Note: the PDK is modified. The flow below ran on IHP SG13G2 with a modified .lib file, in which the cells' delays, pin capacitances and power were randomly rescaled. The results are therefore not those of the original IHP SG13G2. The other PDK files (.lef, .gds, wire RC) are unchanged.

## src/rtl/oam_dma_arbiter.sv

```systemverilog
// Sprite DMA ($4014) bus arbiter: passes CPU cycles through when idle and
// halts the CPU while 256 bytes of page N are copied to the OAM data port.
//
// state | meaning
// ------+-------------------------------------------------------------
// IDLE  | CPU owns the bus, rdy high, watching for a write to trigger
// HALT  | CPU halted; this cycle still drives the CPU's (dummy) access
// ALIGN | extra read cycle so the first DMA read lands on a get cycle
// READ  | read {page,index}, capture byte into latch
// WRITE | write latch to OAM data port, advance index or finish
module oam_dma_arbiter #(
  parameter logic [15:0] TRIGGER_ADDRESS  = 16'h4014,
  parameter logic [15:0] OAM_DATA_ADDRESS = 16'h2004
) (
  input  logic        i_clk,
  input  logic        i_reset,
  input  logic        i_cpu_rw,
  input  logic [15:0] i_cpu_address,
  input  logic [7:0]  i_cpu_data,
  output logic [7:0]  o_cpu_data,
  output logic        o_cpu_rdy,
  output logic        o_rw,
  output logic [15:0] o_address,
  output logic [7:0]  o_data,
  input  logic [7:0]  i_data,
  output logic        o_dma_active
);

  typedef enum logic [2:0] {
    S_IDLE  = 3'd0,
    S_HALT  = 3'd1,
    S_ALIGN = 3'd2,
    S_READ  = 3'd3,
    S_WRITE = 3'd4
  } state_t;

  state_t     state, state_nxt;
  logic [7:0] page;
  logic [7:0] index;
  logic [7:0] latch;
  logic       parity;
  logic       trigger;

  assign trigger = !i_cpu_rw && (i_cpu_address == TRIGGER_ADDRESS);

  always_ff @(posedge i_clk) begin
    if (i_reset) begin
      state  <= S_IDLE;
      page   <= 8'h00;
      index  <= 8'h00;
      latch  <= 8'h00;
      parity <= 1'b0;
    end else begin
      state  <= state_nxt;
      parity <= ~parity;
      case (state)
        S_IDLE: begin
          if (trigger) begin
            page  <= i_cpu_data;
            index <= 8'h00;
          end
        end
        S_READ:  latch <= i_data;
        S_WRITE: begin
          if (index != 8'hFF) index <= index + 8'd1;
        end
        default: ;
      endcase
    end
  end

  always_comb begin
    state_nxt = state;
    o_rw      = i_cpu_rw;
    o_address = i_cpu_address;
    o_data    = i_cpu_data;
    case (state)
      S_IDLE: begin
        if (trigger) state_nxt = S_HALT;
      end
      // parity high here means the following cycle is a get cycle
      S_HALT: state_nxt = parity ? S_READ : S_ALIGN;
      S_ALIGN: begin
        o_rw      = 1'b1;
        state_nxt = S_READ;
      end
      S_READ: begin
        o_rw      = 1'b1;
        o_address = {page, index};
        o_data    = latch;
        state_nxt = S_WRITE;
      end
      S_WRITE: begin
        o_rw      = 1'b0;
        o_address = OAM_DATA_ADDRESS;
        o_data    = latch;
        state_nxt = (index == 8'hFF) ? S_IDLE : S_READ;
      end
      default: state_nxt = S_IDLE;
    endcase
  end

  assign o_cpu_data   = i_data;
  assign o_cpu_rdy    = (state == S_IDLE);
  assign o_dma_active = (state != S_IDLE);

endmodule
```

## config.mk

```make
export PLATFORM = ihp-sg13g2
export DESIGN_NAME = oam_dma_arbiter
export DESIGN_NICKNAME = d
export VERILOG_FILES = /design/src/rtl/oam_dma_arbiter.sv
export SDC_FILE = /design/constraint.sdc
export NUM_CORES = 1
export LEC_CHECK = 0
export BUFFER_PORTS_ARGS = -buffer_cell sg13g2_buf_2
export CAP_MARGIN = 30
export CORE_MARGIN = 18
export CORE_UTILIZATION = 51
export DETAILED_ROUTE_END_ITERATION = 10
export HOLD_SLACK_MARGIN = 0.1
export LIB_FILES = /design/modified/sg13g2_stdcell_typ_1p20V_25C.lib
export PLACE_DENSITY = 0.81
export SLEW_MARGIN = 10
export SYNTH_ARGS = -nofsm -noshare
export SYNTH_HDL_FRONTEND = slang
export SYNTH_SLANG_ARGS = --single-unit
```

## constraint.sdc

```tcl
create_clock -name i_clk -period 1.1 [get_ports i_clk]
set_input_delay 0.11 -clock i_clk [delete_from_list [all_inputs] [get_ports i_clk]]
set_output_delay 0.11 -clock i_clk [all_outputs]
set_load 0.02 [all_outputs]
```

## ihp-sg13g2_excerpts/config.mk

```make
# Some lines of ihp-sg13g2/config.mk
# A value set with ?= is a default, which the design's own settings replace.
export DONT_USE_CELLS += \
sg13g2_lgcp_1 \
sg13g2_sighold \
sg13g2_slgcp_1 \
sg13g2_dfrbp_2
export IO_PLACER_V ?= Metal2
export IO_PLACER_H ?= Metal3
export CORE_MARGIN ?= 17.5
export PLACE_DENSITY ?= 0.65
export MIN_ROUTING_LAYER    ?= Metal2
export MAX_ROUTING_LAYER    ?= Metal5
```

## ihp-sg13g2_excerpts/tech.lef

```lef
# Some lines of ihp-sg13g2/lef/sg13g2_tech.lef
LAYER Metal1
  TYPE ROUTING ;
  DIRECTION HORIZONTAL ;
  PITCH 0.42 ;
  WIDTH 0.16 ;
END Metal1
LAYER Metal2
  TYPE ROUTING ;
  DIRECTION VERTICAL ;
  PITCH 0.48 ;
  WIDTH 0.20 ;
END Metal2
LAYER Metal3
  TYPE ROUTING ;
  DIRECTION HORIZONTAL ;
  PITCH 0.42 ;
  WIDTH 0.20 ;
END Metal3
LAYER Metal4
  TYPE ROUTING ;
  DIRECTION VERTICAL ;
  PITCH 0.48 ;
  WIDTH 0.20 ;
END Metal4
LAYER Metal5
  TYPE ROUTING ;
  DIRECTION HORIZONTAL ;
  PITCH 0.42 ;
  WIDTH 0.20 ;
END Metal5
# Some lines of ihp-sg13g2/lef/sg13g2_stdcell.lef
SITE CoreSite
  CLASS CORE ;
  SIZE 0.48 BY 3.78 ;
END CoreSite
```

## ihp-sg13g2_excerpts/setRC.tcl

```tcl
# Some lines of ihp-sg13g2/setRC.tcl
# kohm/um and pF/um, for estimates until the routed wires are extracted.
set_layer_rc -layer Metal2 -resistance 2.53519E-03 -capacitance 1.69121E-04
set_layer_rc -layer Metal3 -resistance 1.54329E-03 -capacitance 1.82832E-04
set_layer_rc -layer Metal4 -resistance 6.31424E-04 -capacitance 1.66454E-04
set_layer_rc -layer Metal5 -resistance 6.84051E-04 -capacitance 8.57431E-05
set_wire_rc -signal -resistance 2.07259E-03 -capacitance 1.73072E-04
set_wire_rc -clock -resistance 2.48603E-03 -capacitance 1.44812E-04
```

## ihp-sg13g2_excerpts/modified/cells.lib

```liberty
/* Modified .lib (not the original IHP SG13G2 values) */
/* Excerpt of the modified library that the flow read. Cells: for some kinds of gate, the type with
   the most instances after synthesis of the first run. It also covers part of the worst setup path
   after synthesis of the first run. Some of that path's arcs have their delay table, with only the
   index points near the path's slews and loads. Where several tables fit an arc's edges, the
   slowest sets its delay; tables that set no delay on this path are left out. The other tables are
   samples, cut to their first index points. Other cells, attributes and tables are omitted. */
/* /design/modified/sg13g2_stdcell_typ_1p20V_25C.lib (modified) */
library (sg13g2_stdcell_typ_1p20V_25C) {
  delay_model : table_lookup;
  capacitive_load_unit (1,pf);
  leakage_power_unit : "1pW";
  time_unit : "1ns";
  voltage_unit : "1V";
  nom_voltage : 1.2;
  power_lut_template (POWER_7x7ds1) {
    variable_1 : input_transition_time;
    variable_2 : total_output_net_capacitance;
  }
  lu_table_template (TIMING_DELAY_7x7ds1) {
    variable_1 : input_net_transition;
    variable_2 : total_output_net_capacitance;
  }
  power_lut_template (passive_POWER_7x1ds1) {
    variable_1 : input_transition_time;
  }
  cell (sg13g2_a21oi_1) {
    area : 9.072;
    cell_leakage_power : 53.8042;
    pin (Y) {
      direction : "output";
      function : "!((A1*A2)+B1)";
      timing () {
        related_pin : "A1";
        timing_sense : negative_unate;
        timing_type : combinational;
        cell_rise (TIMING_DELAY_7x7ds1) {
          index_1 ("0.0186, 0.0966, 0.174");
          index_2 ("0.001, 0.0234, 0.039");
          values ( \
            "0.0492557, 0.187638, 0.282173", \
            "0.0762802, 0.22172, 0.3167", \
            "0.0910734, 0.250375, 0.346563" \
          );
        }
      }
      internal_power () {
        related_pin : "B1";
        rise_power (POWER_7x7ds1) {
          index_1 ("0.0186, 0.0966, 0.174");
          index_2 ("0.001, 0.0234");
          values ( \
            "0.00262369, 0.00314717", \
            "0.00255414, 0.00285601", \
            "0.00273431, 0.00276645" \
          );
        }
      }
    }
    pin (A1) {
      direction : "input";
      capacitance : 0.00220016;
    }
    pin (A2) {
      direction : "input";
      capacitance : 0.00222613;
    }
    pin (B1) {
      direction : "input";
      capacitance : 0.00210115;
    }
  }
  cell (sg13g2_and2_1) {
    area : 9.072;
    cell_leakage_power : 56.4201;
    pin (X) {
      direction : "output";
      function : "(A*B)";
      timing () {
        related_pin : "B";
        timing_sense : positive_unate;
        timing_type : combinational;
        cell_fall (TIMING_DELAY_7x7ds1) {
          index_1 ("0.0186, 0.0966");
          index_2 ("0.001, 0.0234");
          values ( \
            "0.0448547, 0.0861144", \
            "0.0710771, 0.113162" \
          );
        }
      }
    }
    pin (A) {
      direction : "input";
      capacitance : 0.00211032;
    }
    pin (B) {
      direction : "input";
      capacitance : 0.00210498;
    }
  }
  cell (sg13g2_buf_1) {
    area : 7.2576;
    cell_leakage_power : 37.5078;
    pin (X) {
      direction : "output";
      function : "A";
      timing () {
        related_pin : "A";
        timing_sense : positive_unate;
        timing_type : combinational;
        cell_rise (TIMING_DELAY_7x7ds1) {
          index_1 ("0.0186, 0.0966, 0.174");
          index_2 ("0.0234, 0.039");
          values ( \
            "0.109549, 0.150946", \
            "0.141767, 0.183231", \
            "0.16224, 0.203626" \
          );
        }
      }
    }
    pin (A) {
      direction : "input";
      capacitance : 0.00205968;
    }
  }
  cell (sg13g2_dfrbpq_1) {
    area : 48.9888;
    cell_leakage_power : 377.782;
    pin (Q) {
      direction : "output";
      function : "IQ";
      timing () {
        related_pin : "CLK";
        timing_sense : non_unate;
        timing_type : rising_edge;
        cell_fall (TIMING_DELAY_7x7ds1) {
          index_1 ("0.0186, 0.0966, 0.174");
          index_2 ("0.001, 0.0234");
          values ( \
            "0.120342, 0.163112", \
            "0.149677, 0.192545", \
            "0.169398, 0.212243" \
          );
        }
      }
    }
    pin (CLK) {
      direction : "input";
      capacitance : 0.00229883;
      internal_power () {
        rise_power (passive_POWER_7x1ds1) {
          index_1 ("0.0186, 0.0966, 0.174");
          values ( \
            "0.0203261, 0.0196153, 0.0196639" \
          );
        }
      }
    }
    pin (D) {
      direction : "input";
      capacitance : 0.00117828;
    }
    pin (RESET_B) {
      direction : "input";
      capacitance : 0.00422193;
    }
    ff (IQ,IQN) {
      clear : "RESET_B'";
      clocked_on : "CLK";
      next_state : "D";
    }
  }
  cell (sg13g2_inv_1) {
    area : 5.4432;
    cell_leakage_power : 28.9815;
    pin (Y) {
      direction : "output";
      function : "!(A)";
      timing () {
        related_pin : "A";
        timing_sense : negative_unate;
        timing_type : combinational;
        cell_rise (TIMING_DELAY_7x7ds1) {
          index_1 ("0.0186, 0.0966, 0.174");
          index_2 ("0.001, 0.0234");
          values ( \
            "0.0123388, 0.0509381", \
            "0.0239, 0.0764274", \
            "0.0296756, 0.096618" \
          );
        }
      }
    }
    pin (A) {
      direction : "input";
      capacitance : 0.00232263;
    }
  }
  cell (sg13g2_mux2_1) {
    area : 18.144;
    cell_leakage_power : 110.853;
    pin (X) {
      direction : "output";
      function : "(!S*A0)+(S*A1)";
      timing () {
        related_pin : "S";
        timing_sense : negative_unate;
        timing_type : combinational;
        when : "(A0 * !A1)";
        cell_fall (TIMING_DELAY_7x7ds1) {
          index_1 ("0.0186, 0.0966, 0.174");
          index_2 ("0.001, 0.0234, 0.039");
          values ( \
            "0.1095, 0.1617, 0.190241", \
            "0.135874, 0.188018, 0.216654", \
            "0.15268, 0.204731, 0.233485" \
          );
        }
      }
    }
    pin (A0) {
      direction : "input";
      capacitance : 0.00250249;
    }
    pin (A1) {
      direction : "input";
      capacitance : 0.00259615;
    }
    pin (S) {
      direction : "input";
      capacitance : 0.00454528;
    }
  }
  cell (sg13g2_nand2_1) {
    area : 7.2576;
    cell_leakage_power : 48.7474;
    pin (Y) {
      direction : "output";
      function : "!(A*B)";
      timing () {
        related_pin : "A";
        timing_sense : negative_unate;
        timing_type : combinational;
        cell_rise (TIMING_DELAY_7x7ds1) {
          index_1 ("0.0186, 0.0966");
          index_2 ("0.001, 0.0234, 0.039");
          values ( \
            "0.0172657, 0.0660138, 0.098873", \
            "0.0332163, 0.0984299, 0.132461" \
          );
        }
      }
      internal_power () {
        related_pin : "B";
        rise_power (POWER_7x7ds1) {
          index_1 ("0.0186, 0.0966, 0.174");
          index_2 ("0.001, 0.0234");
          values ( \
            "0.00262787, 0.00282663", \
            "0.00242235, 0.00264324", \
            "0.00257908, 0.00256016" \
          );
        }
      }
    }
    pin (A) {
      direction : "input";
      capacitance : 0.00291479;
    }
    pin (B) {
      direction : "input";
      capacitance : 0.0030079;
    }
  }
  cell (sg13g2_nor2_2) {
    area : 10.8864;
    pin (Y) {
      direction : "output";
      function : "!(A+B)";
      timing () {
        related_pin : "A";
        timing_sense : negative_unate;
        timing_type : combinational;
        cell_rise (TIMING_DELAY_7x7ds1) {
          index_1 ("0.0186, 0.0966");
          index_2 ("0.001, 0.0234, 0.039");
          values ( \
            "0.0236368, 0.0637218, 0.090936", \
            "0.0376369, 0.0821388, 0.109831" \
          );
        }
      }
    }
    pin (A) {
      direction : "input";
      capacitance : 0.00528102;
    }
    pin (B) {
      direction : "input";
      capacitance : 0.00509993;
    }
  }
  cell (sg13g2_nor2b_1) {
    area : 9.072;
    cell_leakage_power : 71.6419;
    pin (Y) {
      direction : "output";
      function : "!(A+!B_N)";
      timing () {
        related_pin : "B_N";
        timing_sense : positive_unate;
        timing_type : combinational;
        cell_fall (TIMING_DELAY_7x7ds1) {
          index_1 ("0.0186, 0.0966, 0.174");
          index_2 ("0.001, 0.0234");
          values ( \
            "0.0353572, 0.0677514", \
            "0.0553943, 0.088497", \
            "0.0678324, 0.101524" \
          );
        }
      }
    }
    pin (A) {
      direction : "input";
      capacitance : 0.00266037;
    }
    pin (B_N) {
      direction : "input";
      capacitance : 0.002062;
    }
  }
  cell (sg13g2_o21ai_1) {
    area : 9.072;
    cell_leakage_power : 55.7216;
    pin (Y) {
      direction : "output";
      function : "!((A1+A2)*B1)";
      timing () {
        related_pin : "A1";
        timing_sense : negative_unate;
        timing_type : combinational;
        cell_rise (TIMING_DELAY_7x7ds1) {
          index_1 ("0.0186, 0.0966");
          index_2 ("0.001, 0.0234, 0.039");
          values ( \
            "0.0681783, 0.2281, 0.337604", \
            "0.0972553, 0.261153, 0.370945" \
          );
        }
      }
    }
    pin (A1) {
      direction : "input";
      capacitance : 0.00354013;
    }
    pin (A2) {
      direction : "input";
      capacitance : 0.00350763;
    }
    pin (B1) {
      direction : "input";
      capacitance : 0.00337011;
    }
  }
  cell (sg13g2_or3_1) {
    area : 12.7008;
    cell_leakage_power : 57.3038;
    pin (X) {
      direction : "output";
      function : "(A+B+C)";
      timing () {
        related_pin : "A";
        timing_sense : positive_unate;
        timing_type : combinational;
        cell_rise (TIMING_DELAY_7x7ds1) {
          index_1 ("0.0186, 0.0966, 0.174");
          index_2 ("0.001, 0.0234, 0.039");
          values ( \
            "0.0497084, 0.101792, 0.135448", \
            "0.0811903, 0.133577, 0.167203", \
            "0.102594, 0.155822, 0.189418" \
          );
        }
      }
    }
    pin (A) {
      direction : "input";
      capacitance : 0.00223104;
    }
    pin (B) {
      direction : "input";
      capacitance : 0.00217376;
    }
    pin (C) {
      direction : "input";
      capacitance : 0.00206665;
    }
  }
  cell (sg13g2_tiehi) {
    area : 7.2576;
    cell_leakage_power : 41.2269;
    pin (L_HI) {
      direction : "output";
      function : "1";
    }
  }
}
```

(results with the modified .lib)
* After elaboration in Yosys (flattened, before gate mapping) *
Index checks and enable logic that the tools add are counted.

storage, ports and cells
  bits in registers = 28
  bits of input ports = 35

cells by class
  add/sub/neg operators = 1
  eq/ne operators = 9
  mux-type cells = 10
  bitwise operators = 1
  reductions and logical operators = 9

operators by type and width
  operator                                                                 number
  16-bit case mux with 2 select lines                                      1
  8-bit 2-to-1 mux                                                         3
  16-bit by 15-bit equality test with 1-bit output, second input constant  1
  8-bit case mux with 2 select lines                                       1
  3-bit case mux with 5 select lines                                       1
  8-bit by 1-bit adder with 8-bit output, second input constant            1
  8-bit equality test, second input constant                               1
  8-bit inequality test, second input constant                             1
  3-bit by 2-bit equality test with 1-bit output, second input constant    2
  2-bit inequality test, second input constant                             2
  2-bit OR reduction                                                       2
  3-bit by 1-bit equality test with 1-bit output, second input constant    1
  3-bit equality test, second input constant                               1
  3-bit logical NOT                                                        1
  3-bit 2-to-1 mux                                                         1
  3-bit AND reduction                                                      1
  3-bit nonzero test                                                       1
  2-bit 2-to-1 mux                                                         1
  1-bit case mux with 2 select lines                                       1
  2-bit AND reduction                                                      1
  2-bit nonzero test                                                       1
  1-bit logical AND                                                        1
  1-bit logical NOT                                                        1
  1-bit 2-to-1 mux                                                         1
  1-bit NOT                                                                1

* Logic depth before layout (Yosys ltp) *
Gate-level depths: netlist of the first run.

  word-level depth = 4
  depth in mapped cells = 7

* Worst setup path after synthesis of the first run *
Ideal clock, no wire load.

  path kind = reg-to-output
  start = register state[1]
  end = output o_data[3]
  arrival = 745 ps
  required time = 990 ps
  path slack = 245 ps
  cell stages (with the launch flop) = 7
  buffers on the path = 2
  cell sequence = dfrbpq_1 nor2b_1 and2_1 buf_2 nor2_2 buf_1 mux2_1

on the way
  longest elaborated chain between the ends = 3
  elaborated cells on any way between the ends = 4
  those cells by class = eq/ne: 2; mux: 1; reduce/logical: 1

RTL lines
  what                                                                                          line  source
  start: declaration                                                                            37    state_t state, state_nxt;
  start signal: assignment                                                                      54    state <= state_nxt;
  3-bit equality test / 3-bit by 2-bit equality test with 1-bit output (equally long branches)  77    case (state)
  2-bit OR reduction (no source line) (*)                                                       --
  8-bit 2-to-1 mux (*)                                                                          77
  end: declaration                                                                              24    output logic [7:0] o_data,

Every way passes the cells marked *; elsewhere a longest branch is shown, timed or not.

* Final worst setup path of the first run *
  start = register state[2]
  end = output o_data[3]

The elaborated chain is that of the path after synthesis.

* Use of the excerpt's cells after synthesis of the first run *
instances and area
  library cell                   number  area of all instances (µm²)
  dfrbpq_1                       28      1371.7
  nand2_1                        28      203.2
  a21oi_1                        24      217.7
  inv_1                          23      125.2
  buf_1                          16      116.1
  mux2_1                         8       145.2
  nor2b_1                        7       63.5
  and2_1                         3       27.2
  or3_1                          2       25.4
  nor2_2                         2       21.8
  o21ai_1                        1       9.1
  tiehi                          1       7.3
  types not in the excerpt (18)  81      884.8
  all cells                      224     3218.1

* Slew, load and delay along the worst setup path after synthesis of the first run *
Ideal clock, no wire load.

launch
  path kind = reg-to-output
  launch clock arrival = 0.0000 ns

arcs
  library cell  timing arc  transitions   input transition (ns)  fanout  load (pF)  cell delay (ns)
  dfrbpq_1      CLK -> Q    rise -> fall  0.0000                 8       0.0209     0.1513
  nor2b_1       B_N -> Y    fall -> fall  0.0558                 3       0.0075     0.0545
  and2_1        B -> X      fall -> fall  0.0233                 1       0.0023     0.0489
  buf_2         A -> X      fall -> fall  0.0143                 7       0.0209     0.0815
  nor2_2        A -> Y      fall -> rise  0.0423                 6       0.0225     0.0677
  buf_1         A -> X      rise -> rise  0.0666                 10      0.0322     0.1529
  mux2_1        S -> X      rise -> fall  0.1326                 1       0.0200     0.1879

end of the path
  arrival = 0.7447 ns
  required time = 0.9900 ns
  path slack = 0.2453 ns

(results with the modified .lib)
==> impl_results.md, run 1 <==
* PD cells at 798 nW/um^2
* Compound-Gate Fraction of Synth Area at 0.158
* Post-synthesis cell count at 224
* Hold crit path type: reg2reg
* CTS Buf Count at 5
* Worst r2r src: index[3]$_SDFFE_PP0P_
* Crit Path Class: reg2out
* Post-route total power at 3.51 mW
* Worst Hold Slack at 0.189 ns
* CP required at 0.99 ns
* Mux cell area share after synthesis at 0.0451
* Most common cell after layout, fill and taps aside: buf_2
* Final min period at 1.02 ns
* Pre-Repair DR Iteration Count at 4
* Crit path arrival time at between 0.9 and 1 ns
* Pleak at 75.5 nW
* Area Growth Syn to Fin at 36.6%
* Critical Path Source: state[2]$_SDFFE_PP0P_
* Syn_area_per_cell at 14.4 um^2
* YS warnings at 1
* Largest family of logic cells by synthesized area: simple AND/OR/NAND/NOR gates
* Tap Cells at 0
* Core area at ~6000 um^2
* FMAX at 0.981 GHz
* Max rail drop VDD at 9.01 mV
* Final WL at ~8400 um
* Max-fanout violation count at 0
* Netlist cell types at 30
* GRT Total Usage at 0.0870
* TNS Setup at 0 ns
* Post-Route Skew at 0.00787 ns
* Std-Cell Rows at 20
* Final setup viols at 0
* Slowest CP cell: dfrbpq_1
* Max_slew headroom at 0.905
* Ant diodes at 0
* Via density at 5.88
* Die height at 115 um
* Die Wd at roughly 120 um
* Final ANT Viol Nets at 0
* CTS tree: built
* Max Cap Viol at 0
* Gpl congestion at 0.554
* Starting Density at 0.538
* CTS clk-pin slew, worst paths at approximately 0.050 ns
* Via count at 2033
* Sink Count at 28
* Clock Latency Late Sink at 0.19 ns
* Congestion Overflow GR at 0
* Root buffer cell: buf_4
* Highest-count cells in the layout ignoring fill and taps: buf_2, nand2_1, dfrbpq_1, tiehi, a21oi_1
* CTS Buffer Depth at 2
* Crit end category: primary output
* CP Launch Type: flip-flop
* Vias in the first global route at roughly 2000
* Simple-Gate Fraction of Synth Area at 0.270
* Max incr delay on CP at 0.19 ns
* Critical path peak fanout at 7
* Fin. Hold Viols at 0
* Unrepaired setup endpoints after global routing: no
* Hold Crit Start: parity$_SDFF_PP0_
* XOR/XNOR Fraction of Synth Area at 0
* First-pass GRT wire length at between 10000 and 15000 um
* Port bufs at 69
* Share of layout cells above drive strength 1 at 0.251
* DRT iter0 DRCs at between 100 and 150
* Nets at 383
* Outcome: finished clean
* Avg WL per Cell at about 24 um
* Largest net degree at the start of global routing at 9
* Final Max Tran Viols at 0
* Die area at 13300 um^2
* Post-route DRC violation count at 0
* Antenna violations before repair at 0
* Synth Register Bits at 28
* Fillers at 290
* DP HPWL at around 6300 um
* Crit-path cells: nor2b_1, and2_2, nor2_2, buf_4, mux2_1, buf_2
* Sequential cell area fraction in the yosys report at 0.426
* I/O Pins at 70
* Synth Cell Area at 3220 um^2
* Tcrit/Tclk final at 0.927
* Slew @ Worst Pin at about 0.24 ns
* H-tree levels at 2
power breakdown:
part / internal [mW] / switching (mW)
sequential: 2.56 / 0.0105
clock: 0.280 / 0.208
combinational: 0.264 / 0.183
layout make-up:
class                      count  area (um^2)  share of cell area
tie                           28          203              0.0462
sequential                    28         1370               0.312
multi-input combinational    151         1530               0.347
clock buffer                   5         72.6              0.0165
inverter                      23          125              0.0285
timing repair buffer         111         1100               0.250
layer usage:
metal | wire, um | vias to the layer above | GRT usage
Metal1 | - | 998 | -
Metal2 | 4780 | 938 | 0.254
Metal3 | 3170 | 95 | 0.113
Metal4 | 447 | 2 | 0
Metal5 | 21 | - | 0
metrics by stage:
stage,cells,area (um^2),util,setup WS [ns]
2_1_floorplan,251,3410,-,0.245
6_report,346,4400,0.735,0.0802
5_1_grt,346,4400,0.735,0.00679
3_5_place_dp,322,4020,0.672,0.107
3_3_place_gp,322,4020,0.672,0.145
4_1_cts,344,4370,0.730,0.0302
state kept, by name, summed over array words and instances, names as in the netlist:
signal  cells
latch       8
state       3
index       8
page        8
parity      1
path summary, 6_finish.rpt:
check,slack [ns],depth (start not counted),endpoint
setup / recovery,0.08,6,o_data[3]
hold / removal,0.19,1,parity$_SDFF_PP0_
setup reg to reg,0.17,5,index[3]$_SDFFE_PP0P_
hold reg to reg,0.19,1,parity$_SDFF_PP0_
Yosys cell counts (all sizes together):
library cell | count | share of area
nor2b | 7 | 0.020
or3 | 2 | 0.0079
nand4 | 5 | 0.017
and2 | 3 | 0.0085
o21ai | 1 | 0.0028
nand3b | 7 | 0.028
a221oi | 2 | 0.0090
a21oi | 27 | 0.081
a22oi | 17 | 0.057
nand3 | 4 | 0.011
nor2 | 9 | 0.023
a21o | 2 | 0.0079
and4 | 1 | 0.0045
nand2b | 14 | 0.039
or2 | 2 | 0.0056
dfrbpq | 28 | 0.43
mux2 | 8 | 0.045
nand2 | 29 | 0.067
nor4 | 6 | 0.024
inv | 23 | 0.039
tiehi | 1 | 0.0023
buf | 21 | 0.059
nor3 | 4 | 0.011
or4 | 1 | 0.0045
repair_timing:
| action | 4_1_cts | 5_1_grt |
|---|---|---|
| setup buffers | 0 | 2 |
| pin swaps | 0 | 2 |
| hold buffers | 17 | 0 |
| setup endpoints to repair | 3 | 19 |
| endpoints found under the hold margin | 18 | 0 |
| gates resized for setup | 1 | 4 |
logic make-up after synthesis:
kind of cell | after synthesis
buffers and inverters | 44
flip-flops | 28
other | 1
multiplexers | 8
AO/OA/AOI/OAI | 49
AND/OR/NAND/NOR | 94
worst max-delay path, delay by kind of cell, from the launching register on:
family        cells  cell delay, ns
buf+inv           2            0.21
flops             1            0.19
simple gates      3            0.19
mux               1            0.13
No activity file was read; power rests on OpenSTA's default activity.
==> run 2: changes to the inputs <==
--- a/config.mk
+++ b/config.mk
@@ -12,6 +12,7 @@
 export DETAILED_ROUTE_END_ITERATION = 10
 export HOLD_SLACK_MARGIN = 0.1
 export LIB_FILES = /design/modified/sg13g2_stdcell_typ_1p20V_25C.lib
+export MAX_ROUTING_LAYER = Metal4
 export PLACE_DENSITY = 0.81
 export SLEW_MARGIN = 10
 export SYNTH_ARGS = -nofsm -noshare
(results with the modified .lib)
==> run 2 against run 1 <==
Wire length up 0.30%. Sequential share of layout area unchanged. First-iteration DRC count shrank 0.75%. Critical path depth did not move. Global-route usage rose by 3.5 points. Utilization did not move. Maximum frequency hardly changed. Setup slack worse by 0.00067 ns. Register-to-register slack gained 0.02 ns. Cell area unchanged. Count of clock-buffer cells in the layout stayed put.
==> impl_results.md, run 2 (synthesis gave the netlist of run 1 again) <==
* Critical Path Source: state[2]$_SDFFE_PP0P_
* Via density at about 5.8
* Max-fanout violation count at 0
* Hold crit path type: reg2reg
* Pleak at around 75 nW
* Largest net degree at the start of global routing at 9
* Max Cap Viol at 0
* Family with the most delay on the worst path: buffers and inverters
* Die height at 115 um
* Critical path peak fanout at 7
* I/O Pins at 70
* Port bufs at 69
* R2r setup slk at between 0.15 and 0.2 ns
* Clock Latency Late Sink at between 0.15 and 0.2 ns
* Final Worst Setup Slack at 0.0796 ns
* Sink Count at 28
* Tcrit/Tclk final at 0.928
* Worst Path Buf+Inv at 2
* Root buffer cell: buf_4
* Max_slew headroom at 0.907
* TNS Setup at 0 ns
* Final ANT Viol Nets at 0
* Crit Path Class: reg2out
* R2r endpoint: index[2]$_SDFFE_PP0P_
* CTS tree: built
* Gpl congestion at 0.698
* Unrepaired setup endpoints after global routing: no
* CP Depth at 6
* Post-route total power at ~3.5 mW
* Via count at around 2000
* DP HPWL at 6320 um
* CTS Buffer Depth at 2
* CP required at 0.99 ns
* Max rail drop VDD at between 9 and 10 mV
* FMAX at 0.980 GHz
* CP Launch Type: flip-flop
* Worst r2r src: state[2]$_SDFFE_PP0P_
* GRT Total Usage at 0.122
* First-pass GRT wire length at approximately 13000 um
* Ant diodes at 0
* Die Wd at around 120 um
* Pre-CTS WS at 0.107 ns
* Fillers at between 200 and 300
* Highest-count cells in the layout ignoring fill and taps: buf_2, nand2_1, dfrbpq_1, tiehi, a21oi_1
* Largest regs: index (8), latch (8), page (8)
* Outcome: finished clean
* Most common cell after layout, fill and taps aside: buf_2
* Pre-Repair DR Iteration Count at 4
* Avg WL per Cell at 24.4 um
* Area Growth Syn to Fin at 36.6%
* Final setup viols at 0
* Std-Cell Rows at 20
* CTS clk-pin slew, worst paths at 0.05 ns
* CTS Buf Count at 5
* Post-Route Skew at ~0.0066 ns
* Nets at 383
* Crit-path cells: nor2b_1, and2_2, nor2_2, buf_4, mux2_1, buf_2
* Slew @ Worst Pin at 0.233 ns
* Vias in the first global route at 1956
* Starting Density at 0.538
* Crit end category: primary output
* Share of layout cells above drive strength 1 at 0.251
* Antenna violations before repair at 0
* Post-route DRC violation count at 0
* DRT iter0 DRCs at 132
* Final Max Tran Viols at 0
* Core area at between 5000 and 6000 um^2
* Crit path to: o_data[3]
* Final WL at 8440 um
* Congestion Overflow GR at 0
* Slowest CP cell: dfrbpq_1
* Final min period at between 1 and 1.5 ns
* Tap Cells at 0
* Reg2Reg Depth at 6
* Max incr delay on CP at between 0.15 and 0.2 ns
* H-tree levels at 2
* PD cells at 797 nW/um^2
* Crit path arrival time at 0.91 ns
* Die area at ~13000 um^2
* Fin. Hold Viols at 0
## run 2: worst min-delay path by stage
stage | from | end | slack, ns | cells after the start
after floorplan | parity$_SDFF_PP0_ | parity$_SDFF_PP0_ | 0.17 | 1
after global placement | parity$_SDFF_PP0_ | parity$_SDFF_PP0_ | 0.18 | 1
after detailed placement | parity$_SDFF_PP0_ | parity$_SDFF_PP0_ | 0.18 | 1
after CTS | i_cpu_address[2] | page[7]$_SDFFE_PP0P_ | 0.18 | 5
after global routing | parity$_SDFF_PP0_ | parity$_SDFF_PP0_ | 0.20 | 1
final | parity$_SDFF_PP0_ | parity$_SDFF_PP0_ | 0.19 | 1
## run 2: area by class of cell
type / instances / area [um^2] / share of cell area
sequential: 28 / 1370 / 0.312
clock buffer: 5 / 72.6 / 0.0165
tie: 28 / 203 / 0.0462
inverter: 23 / 125 / 0.0285
multi-input combinational: 151 / 1530 / 0.347
timing repair buffer: 111 / 1100 / 0.250
## run 2: routing by layer
layer / wire [um] / part of all wire / GRT usage / up-vias
Metal5: 0 / 0 / - / -
Metal3: 3190 / 0.38 / 0.113 / 93
Metal2: 4770 / 0.57 / 0.256 / 905
Metal1: - / - / - / 998
Metal4: 477 / 0.057 / 0 / 0
## run 2: what timing repair did
action                     in CTS  in global routing
setup endpoints to repair       3                 19
hold endpoints to repair       18                  0
hold buffers                   17                  0
gates resized for setup         1                  4
pin swaps                       0                  2
setup buffers                   0                  2
## run 2: per-stage QoR
stage / cells / instance area (um^2) / util / hold slack, ns
6_report: 346 / 4400 / 0.735 / 0.189
5_1_grt: 346 / 4400 / 0.735 / 0.200
4_1_cts: 344 / 4370 / 0.730 / 0.180
3_5_place_dp: 322 / 4020 / 0.672 / 0.184
3_3_place_gp: 322 / 4020 / 0.672 / 0.180
2_1_floorplan: 251 / 3410 / - / 0.170
## run 2: power by group
group / switching [mW] / internal, mW
combinational: 0.184 / 0.264
sequential: 0.0106 / 2.56
clock: 0.204 / 0.279
